File: src/rtl/gfx_pkg.sv
// gfx_pkg
// Shared constants and helpers for the rasteriser fragment-colour path.
//   NUM_CH / CH_W / W_FRAC : default channel count, channel width and
//                            weight fraction bits of the colour datapath.
//   weight_t               : unsigned Q1.W_FRAC barycentric weight.
//   ch_sel(bus, i)         : extracts channel i from a packed colour bus of
//                            the default geometry.
package gfx_pkg;

    localparam int NUM_CH = 3;
    localparam int CH_W   = 8;
    localparam int W_FRAC = 16;

    typedef logic [W_FRAC:0] weight_t;

    // Channel i lives at bits [i*CH_W +: CH_W] of every colour bus.
    function automatic logic [CH_W-1:0] ch_sel(input logic [NUM_CH*CH_W-1:0] bus,
                                               input int                      i);
        return bus[i*CH_W +: CH_W];
    endfunction

endpackage

File: src/rtl/color_interp_lane.sv
// color_interp_lane
// One colour channel of the barycentric interpolator: three weighted
// products (S1), their sum (S2), then round / shift / saturate (S3).
// Holds no valid state; the parent decides when each stage may load.
// Ports:
//   clk, rst_n        : clock, asynchronous active-low reset
//   en_i[2:0]         : load enables for S1, S2, S3 respectively
//   col_a_i..col_c_i  : vertex channel values
//   w_a_i..w_c_i      : Q1.W_FRAC weights
//   col_o             : registered interpolated channel
//   sat_o             : registered flag, channel was clamped
module color_interp_lane #(
    parameter int CH_W   = gfx_pkg::CH_W,
    parameter int W_FRAC = gfx_pkg::W_FRAC,
    parameter int ROUND  = 1
) (
    input  logic              clk,
    input  logic              rst_n,
    input  logic [2:0]        en_i,
    input  logic [CH_W-1:0]   col_a_i,
    input  logic [CH_W-1:0]   col_b_i,
    input  logic [CH_W-1:0]   col_c_i,
    input  logic [W_FRAC:0]   w_a_i,
    input  logic [W_FRAC:0]   w_b_i,
    input  logic [W_FRAC:0]   w_c_i,
    output logic [CH_W-1:0]   col_o,
    output logic              sat_o
);

    import gfx_pkg::*;

    // Product width holds CH_W x (W_FRAC+1) exactly; the sum gets two
    // guard bits so three maximal products never wrap; the rounding add
    // gets one more so a rounding carry on the largest sum is kept too.
    localparam int PW = CH_W + W_FRAC + 1;
    localparam int SW = CH_W + W_FRAC + 3;
    localparam int RW = SW + 1;

    localparam logic [RW-1:0] RND_ADD = (ROUND != 0) ? (RW'(1) << (W_FRAC - 1)) : '0;
    localparam logic [RW-1:0] CH_MAX  = RW'((1 << CH_W) - 1);

    logic [PW-1:0]   prod_a_d, prod_b_d, prod_c_d;
    logic [PW-1:0]   prod_a_q, prod_b_q, prod_c_q;
    logic [SW-1:0]   sum_d, sum_q;
    logic [RW-1:0]   rounded, shifted;
    logic [CH_W-1:0] col_d, col_q;
    logic            sat_d, sat_q;

    // Zero-extend both operands to the product width before multiplying.
    always_comb begin
        prod_a_d = {{(PW-CH_W){1'b0}}, col_a_i} * {{(PW-W_FRAC-1){1'b0}}, w_a_i};
        prod_b_d = {{(PW-CH_W){1'b0}}, col_b_i} * {{(PW-W_FRAC-1){1'b0}}, w_b_i};
        prod_c_d = {{(PW-CH_W){1'b0}}, col_c_i} * {{(PW-W_FRAC-1){1'b0}}, w_c_i};
        sum_d    = {2'b00, prod_a_q} + {2'b00, prod_b_q} + {2'b00, prod_c_q};
    end

    // Anything that does not fit in CH_W bits after the shift means the
    // weights summed above 1.0, so the channel is clamped to full scale.
    always_comb begin
        rounded = {1'b0, sum_q} + RND_ADD;
        shifted = rounded >> W_FRAC;
        sat_d   = (shifted > CH_MAX);
        col_d   = sat_d ? {CH_W{1'b1}} : shifted[CH_W-1:0];
    end

    always_ff @(posedge clk or negedge rst_n) begin
        if (!rst_n) begin
            prod_a_q <= '0;
            prod_b_q <= '0;
            prod_c_q <= '0;
            sum_q    <= '0;
            col_q    <= '0;
            sat_q    <= 1'b0;
        end else begin
            if (en_i[0]) begin
                prod_a_q <= prod_a_d;
                prod_b_q <= prod_b_d;
                prod_c_q <= prod_c_d;
            end
            if (en_i[1]) begin
                sum_q <= sum_d;
            end
            if (en_i[2]) begin
                col_q <= col_d;
                sat_q <= sat_d;
            end
        end
    end

    assign col_o = col_q;
    assign sat_o = sat_q;

endmodule

File: src/rtl/color_interp_pipe.sv
// color_interp_pipe
// Three-stage pipelined barycentric colour interpolator with valid/ready
// handshakes on both sides and a tag carried alongside each fragment.
// Ports:
//   clk, rst_n                : clock, asynchronous active-low reset
//   in_valid / in_ready       : upstream handshake
//   in_col_a/b/c              : packed vertex colours (NUM_CH x CH_W)
//   in_w_a/b/c                : Q1.W_FRAC weights
//   in_tag                    : sideband tag, passed through unchanged
//   out_valid / out_ready     : downstream handshake
//   out_col                   : interpolated colour
//   out_tag                   : tag of the fragment on out_col
//   out_sat                   : some channel of this result was clamped
module color_interp_pipe #(
    parameter int NUM_CH = gfx_pkg::NUM_CH,
    parameter int CH_W   = gfx_pkg::CH_W,
    parameter int W_FRAC = gfx_pkg::W_FRAC,
    parameter int ROUND  = 1,
    parameter int TAG_W  = 22
) (
    input  logic                   clk,
    input  logic                   rst_n,
    input  logic                   in_valid,
    output logic                   in_ready,
    input  logic [NUM_CH*CH_W-1:0] in_col_a,
    input  logic [NUM_CH*CH_W-1:0] in_col_b,
    input  logic [NUM_CH*CH_W-1:0] in_col_c,
    input  logic [W_FRAC:0]        in_w_a,
    input  logic [W_FRAC:0]        in_w_b,
    input  logic [W_FRAC:0]        in_w_c,
    input  logic [TAG_W-1:0]       in_tag,
    output logic                   out_valid,
    input  logic                   out_ready,
    output logic [NUM_CH*CH_W-1:0] out_col,
    output logic [TAG_W-1:0]       out_tag,
    output logic                   out_sat
);

    import gfx_pkg::*;

    logic             advance;
    logic             v1_q, v2_q, v3_q;
    logic [TAG_W-1:0] tag1_q, tag2_q, tag3_q;
    logic [2:0]       stage_en;
    logic [NUM_CH-1:0] lane_sat;

    // The whole pipe moves in lockstep: it only freezes when the output
    // register holds a result the consumer has not taken yet.
    assign advance  = !v3_q || out_ready;
    assign in_ready = advance;

    // A datapath stage loads only when its upstream holds a real
    // fragment, so bubbles leave the data registers untouched.
    assign stage_en = {advance && v2_q, advance && v1_q, advance && in_valid};

    // Valid bits always shift on advance so bubbles are carried, not
    // collapsed; the tag rides in step with the datapath enables.
    always_ff @(posedge clk or negedge rst_n) begin
        if (!rst_n) begin
            v1_q   <= 1'b0;
            v2_q   <= 1'b0;
            v3_q   <= 1'b0;
            tag1_q <= '0;
            tag2_q <= '0;
            tag3_q <= '0;
        end else begin
            if (advance) begin
                v1_q <= in_valid;
                v2_q <= v1_q;
                v3_q <= v2_q;
            end
            if (stage_en[0]) tag1_q <= in_tag;
            if (stage_en[1]) tag2_q <= tag1_q;
            if (stage_en[2]) tag3_q <= tag2_q;
        end
    end

    for (genvar g = 0; g < NUM_CH; g++) begin : g_lane
        color_interp_lane #(
            .CH_W   (CH_W),
            .W_FRAC (W_FRAC),
            .ROUND  (ROUND)
        ) u_lane (
            .clk     (clk),
            .rst_n   (rst_n),
            .en_i    (stage_en),
            .col_a_i (in_col_a[g*CH_W +: CH_W]),
            .col_b_i (in_col_b[g*CH_W +: CH_W]),
            .col_c_i (in_col_c[g*CH_W +: CH_W]),
            .w_a_i   (in_w_a),
            .w_b_i   (in_w_b),
            .w_c_i   (in_w_c),
            .col_o   (out_col[g*CH_W +: CH_W]),
            .sat_o   (lane_sat[g])
        );
    end

    assign out_valid = v3_q;
    assign out_tag   = tag3_q;
    assign out_sat   = |lane_sat;

endmodule

File: config.mk
export PLATFORM = ihp-sg13g2
export DESIGN_NAME = color_interp_pipe
export DESIGN_NICKNAME = d
export VERILOG_FILES = /design/src/rtl/gfx_pkg.sv /design/src/rtl/color_interp_lane.sv /design/src/rtl/color_interp_pipe.sv
export SDC_FILE = /design/constraint.sdc
export NUM_CORES = 2
export LEC_CHECK = 0
export BUFFER_PORTS_ARGS = -buffer_cell sg13g2_buf_1
export CORE_ASPECT_RATIO = 0.8
export CORE_MARGIN = 30
export CORE_UTILIZATION = 50
export CTS_CLUSTER_SIZE = 4
export DETAILED_ROUTE_END_ITERATION = 8
export HOLD_SLACK_MARGIN = 0.12
export PLACE_DENSITY = 0.77
export SETUP_SLACK_MARGIN = 0.4
export SLEW_MARGIN = 20
export SYNTH_ARGS = -nofsm -noshare
export SYNTH_HDL_FRONTEND = slang
export SYNTH_SLANG_ARGS = --single-unit
File: constraint.sdc
create_clock -name clk -period 7.5 [get_ports clk]
set_clock_uncertainty 0.15 [all_clocks]
set_input_delay 0.375 -clock clk [delete_from_list [all_inputs] [get_ports clk]]
set_output_delay 0.375 -clock clk [all_outputs]
set_load 0.02 [all_outputs]
==> reports/summary.md <==
The final-report max-slew violation count is 0, and the clock net sink count is 357. The number of iterations in the first detailed-routing pass is 5, and the worst hold slack is 0.136 ns. The cell that appears most often on the critical path is sg13g2_o21ai_1.

By area the synthesized netlist is led by sg13g2_xnor2_1 19%, sg13g2_dfrbpq_1 14%, sg13g2_nand2_1 12%. The net count of the mapped netlist came out at 11200. The mapped netlist covers 0.122 sq mm. The sequential cell area fraction in the yosys report was 0.143; the DRC violation count after routing was 0.

The repair_antennas step left the layout with diodes totalling 0. The finished layout holds 10700 standard cells, fillers aside. At the worst endpoint, the required time is 7.55 ns.

The full die area is 0.308 sq mm. The total via count after detailed routing is 68300. No sink is reached through more buffers than the 3 on the longest clock path. Setup repair after global routing left no endpoint under its margin. The worst setup slack before clock tree synthesis came out at 1.73 ns. Across the run, the number of max-cap violations was 0.

Each instance of the synthesized netlist takes up on average 11.0 sq um. The via count of the first global-routing pass is 64200. TritonCTS built the clock tree. Summed over all nets, wire length on Metal3 after detailed routing comes to 120000 microns. The tree is rooted in a sg13g2_buf_16. The tools report the number of synthesis warnings as 1. For this design the static power due to leakage is 8120 nW. In this run the core area contains 116 standard-cell rows. The gate count after technology mapping came out at 11100. The final hold violation count was 0. The run gives 1 as the max-fanout violation count.

In this run the power density over the cells is 154 mW/mm^2. The die is 502 microns tall. The count of nets left with antenna violations once routing finished came out at 0. Clock-pin slew was measured on the worst setup and hold paths at 0.02 ns. Yosys instantiated no cell more often than sg13g2_nand2_1.

From synthesis to final layout, the design area changed by 0.154%. Wire segments on Metal4 add up to 16300 microns in the final route. Cell type with the highest aggregate area in the netlist: sg13g2_xnor2_1.

The most used flip-flop cell after synthesis is sg13g2_dfrbpq_1. For the number of levels the H-tree was split into, the log shows 4. At the later pin of the worst-skew pair, clock insertion delay measures 0.34 ns. For this design, the slowest cell found on the critical path is sg13g2_a221oi_1.

The path depth of the worst reg2reg path came out at 27. The number of top-level design ports came out at 198. The fraction of post-synthesis cell area in the top cell type by area was 0.186; the total setup violations reported at the end of the flow was 0. The share of cells above drive strength 1 is 0.0117. After detailed routing, the average wire length per cell comes to 25.1 microns.

For the pin with the worst max-slew slack, the measured transition is 0.585 ns. The total global-route track usage was 0.107. The layout net count is 10800, and the smallest setup slack after layout is 1.91 ns. The relative slew slack is 0.767, and the maximum number of pins on one net before global-route repair is 17. The congestion estimate from routability-driven global placement came to 0.502.

Effective utilization at floorplan: 0.505. The detailed-route vias per instance is 6.41, and the number of buffers inserted during clock tree synthesis is 107. The worst setup path is captured at a flop. For this floorplan the total number of well-tap instances is 0.

The maximum fanout encountered on the critical timing path was 8. The detailed router put a total of 131000 microns of wire on Metal2. Summing all placed instances gives a cell area of 0.117 sq mm. The data arrival time at the worst-slack endpoint came out at 5.64 ns. The worst-case IR drop observed on VDD is 9370 uV. The filler cells instantiated in the layout total 14300.

Along the worst hold path, the cell count comes to 2. Counting flops and latches in the post-synthesis netlist gives 357. Adding up every negative setup slack in the final design gives 0 ns.

For the number of cells after detailed placement, the log shows 10500. With fillers left out, the area of the finished cells amounts to 0.122 sq mm. After synthesis, the most frequently instantiated cells are 1992 x sg13g2_nand2_1, 1563 x sg13g2_xnor2_1, 1259 x sg13g2_o21ai_1.

After legalization and detailed placement, the total HPWL measured 223000 microns. The number of antenna violations at the first check in global routing was 6; the first-pass GRT wire length was 415000 microns. Minimum period implied by the final worst setup slack: 5.59 ns. The delay of the slowest cell on the worst path came out at 0.48 ns.

The worst setup path is of the input port to flop kind. The final clock period utilization by the worst path is 0.746. The count of input and output buffers came out at 197. The run finished, with violations left. The region available for standard cell placement spans 0.242 sq mm. After synthesis, the netlist uses 35 different library cells. For the total routed wirelength, the log shows 267000 microns.

For this run, the top clock speed supported by timing is 0.179 GHz. The min-delay analysis places its worst path in the category flop to flop. The final reports fail on fanout limit.

Global routing finished with a remaining overflow of 0. The floorplan step set the die width to 613 microns. STA classifies the critical path startpoint as an input port. The first routing iteration left 4787 violations.
==> stage by stage <==
step                utilization  total power, W
finish                    0.506          0.0188
detailed placement        0.483          0.0157
floorplan                     -          0.0133
global placement          0.483          0.0152
global route              0.506          0.0202
CTS                       0.506          0.0188
==> final cells by class <==
class | instances | area, sq um | area share
Sequential cell | 357 | 17500 | 0.143
Multi-Input combinational cell | 8993 | 91600 | 0.748
Clock buffer | 113 | 5130 | 0.0419
Timing Repair Buffer | 816 | 6120 | 0.0500
Inverter | 374 | 2040 | 0.0166
Clock inverter | 2 | 12.7 | 0.000104
==> flip-flops by register name (all words and copies together), names as in the netlist <==
register and count:
v2_q 1, out_valid 1, tag1_q 22, tag2_q 22, g_lane.u_lane.col_o 24, g_lane.u_lane.sat_o 3, g_lane.u_lane.prod_b_q 75, g_lane.u_lane.sum_q 36
out_tag 22, g_lane.u_lane.prod_a_q 75, v1_q 1, g_lane.u_lane.prod_c_q 75
==> cell usage in the layout, fill, tap and decap left out, types with 81 or more instances in the layout <==
cell,netlist,final
sg13g2_mux2_1,121,121
sg13g2_and2_1,432,432
sg13g2_xnor2_1,1563,1563
sg13g2_a221oi_1,116,116
sg13g2_xor2_1,516,516
sg13g2_or2_1,344,344
sg13g2_nand2_1,1992,1992
sg13g2_nand2b_1,228,228
sg13g2_buf_16,2,113
sg13g2_nor3_1,120,120
sg13g2_nand4_1,81,81
sg13g2_a21o_1,192,192
sg13g2_inv_1,374,375
sg13g2_buf_1,1113,794
sg13g2_a21oi_1,533,533
sg13g2_nand3_1,260,260
sg13g2_a22oi_1,187,187
sg13g2_nor2_1,652,652
sg13g2_o21ai_1,1259,1259
sg13g2_nor2b_1,242,242
sg13g2_dfrbpq_1,357,357
==> kinds of logic after synthesis <==
| kind of cell | after synthesis | synth area share |
|---|---|---|
| AO/OA/AOI/OAI | 2292 | 0.184 |
| XOR/XNOR | 2079 | 0.247 |
| AND/OR/NAND/NOR | 4501 | 0.301 |
| flip-flops | 357 | 0.143 |
| buffers and inverters | 1729 | 0.107 |
| multiplexers | 121 | 0.0180 |
==> report_power, final <==
group | switching (W) | internal (W) | total (W)
registers | 0.000603 | 0.00377 | 0.00437
clock network | 0.000803 | 0.00218 | 0.00299
logic | 0.00698 | 0.00447 | 0.0115
==> critical path, delay by kind of cell <==
kind                      cells  cell delay [ns]
and+or+nand+nor               7             1.03
AOI/OAI and AO/OA            19             3.19
buffers and inverters         5             0.88
xor gates and xnor gates      1             0.15
==> path summary, 6_finish.rpt <==
kind / from / endpoint / slack, ns
max: in_w_c[1] / g_lane[0].u_lane.prod_c_q[23] / 1.91
min: g_lane[0].u_lane.sum_q[24] / g_lane[0].u_lane.sum_q[24] / 0.14
max reg2reg: g_lane[1].u_lane.prod_b_q[1] / g_lane[1].u_lane.sum_q[25] / 2.60
min reg2reg: g_lane[0].u_lane.sum_q[24] / g_lane[0].u_lane.sum_q[24] / 0.14
max in group asynchronous: rst_n / g_lane[2].u_lane.prod_a_q[10] / 5.40
min in group asynchronous: rst_n / tag1_q[13] / 0.26
==> what timing repair did <==
item	4_1_cts	5_1_grt
hold buffers	22	0
gates resized for setup	0	0
hold endpoints to repair	22	0
setup buffers	0	0
==> metal layers <==
metal / global-route usage / up-vias / part of all wire
Metal5: 0.000477 / - / 0.0020
Metal1: - / 34800 / -
Metal3: 0.175 / 2810 / 0.45
Metal4: 0.00469 / 42 / 0.061
Metal2: 0.257 / 30700 / 0.49
No activity file was read; power rests on OpenSTA's default activity.
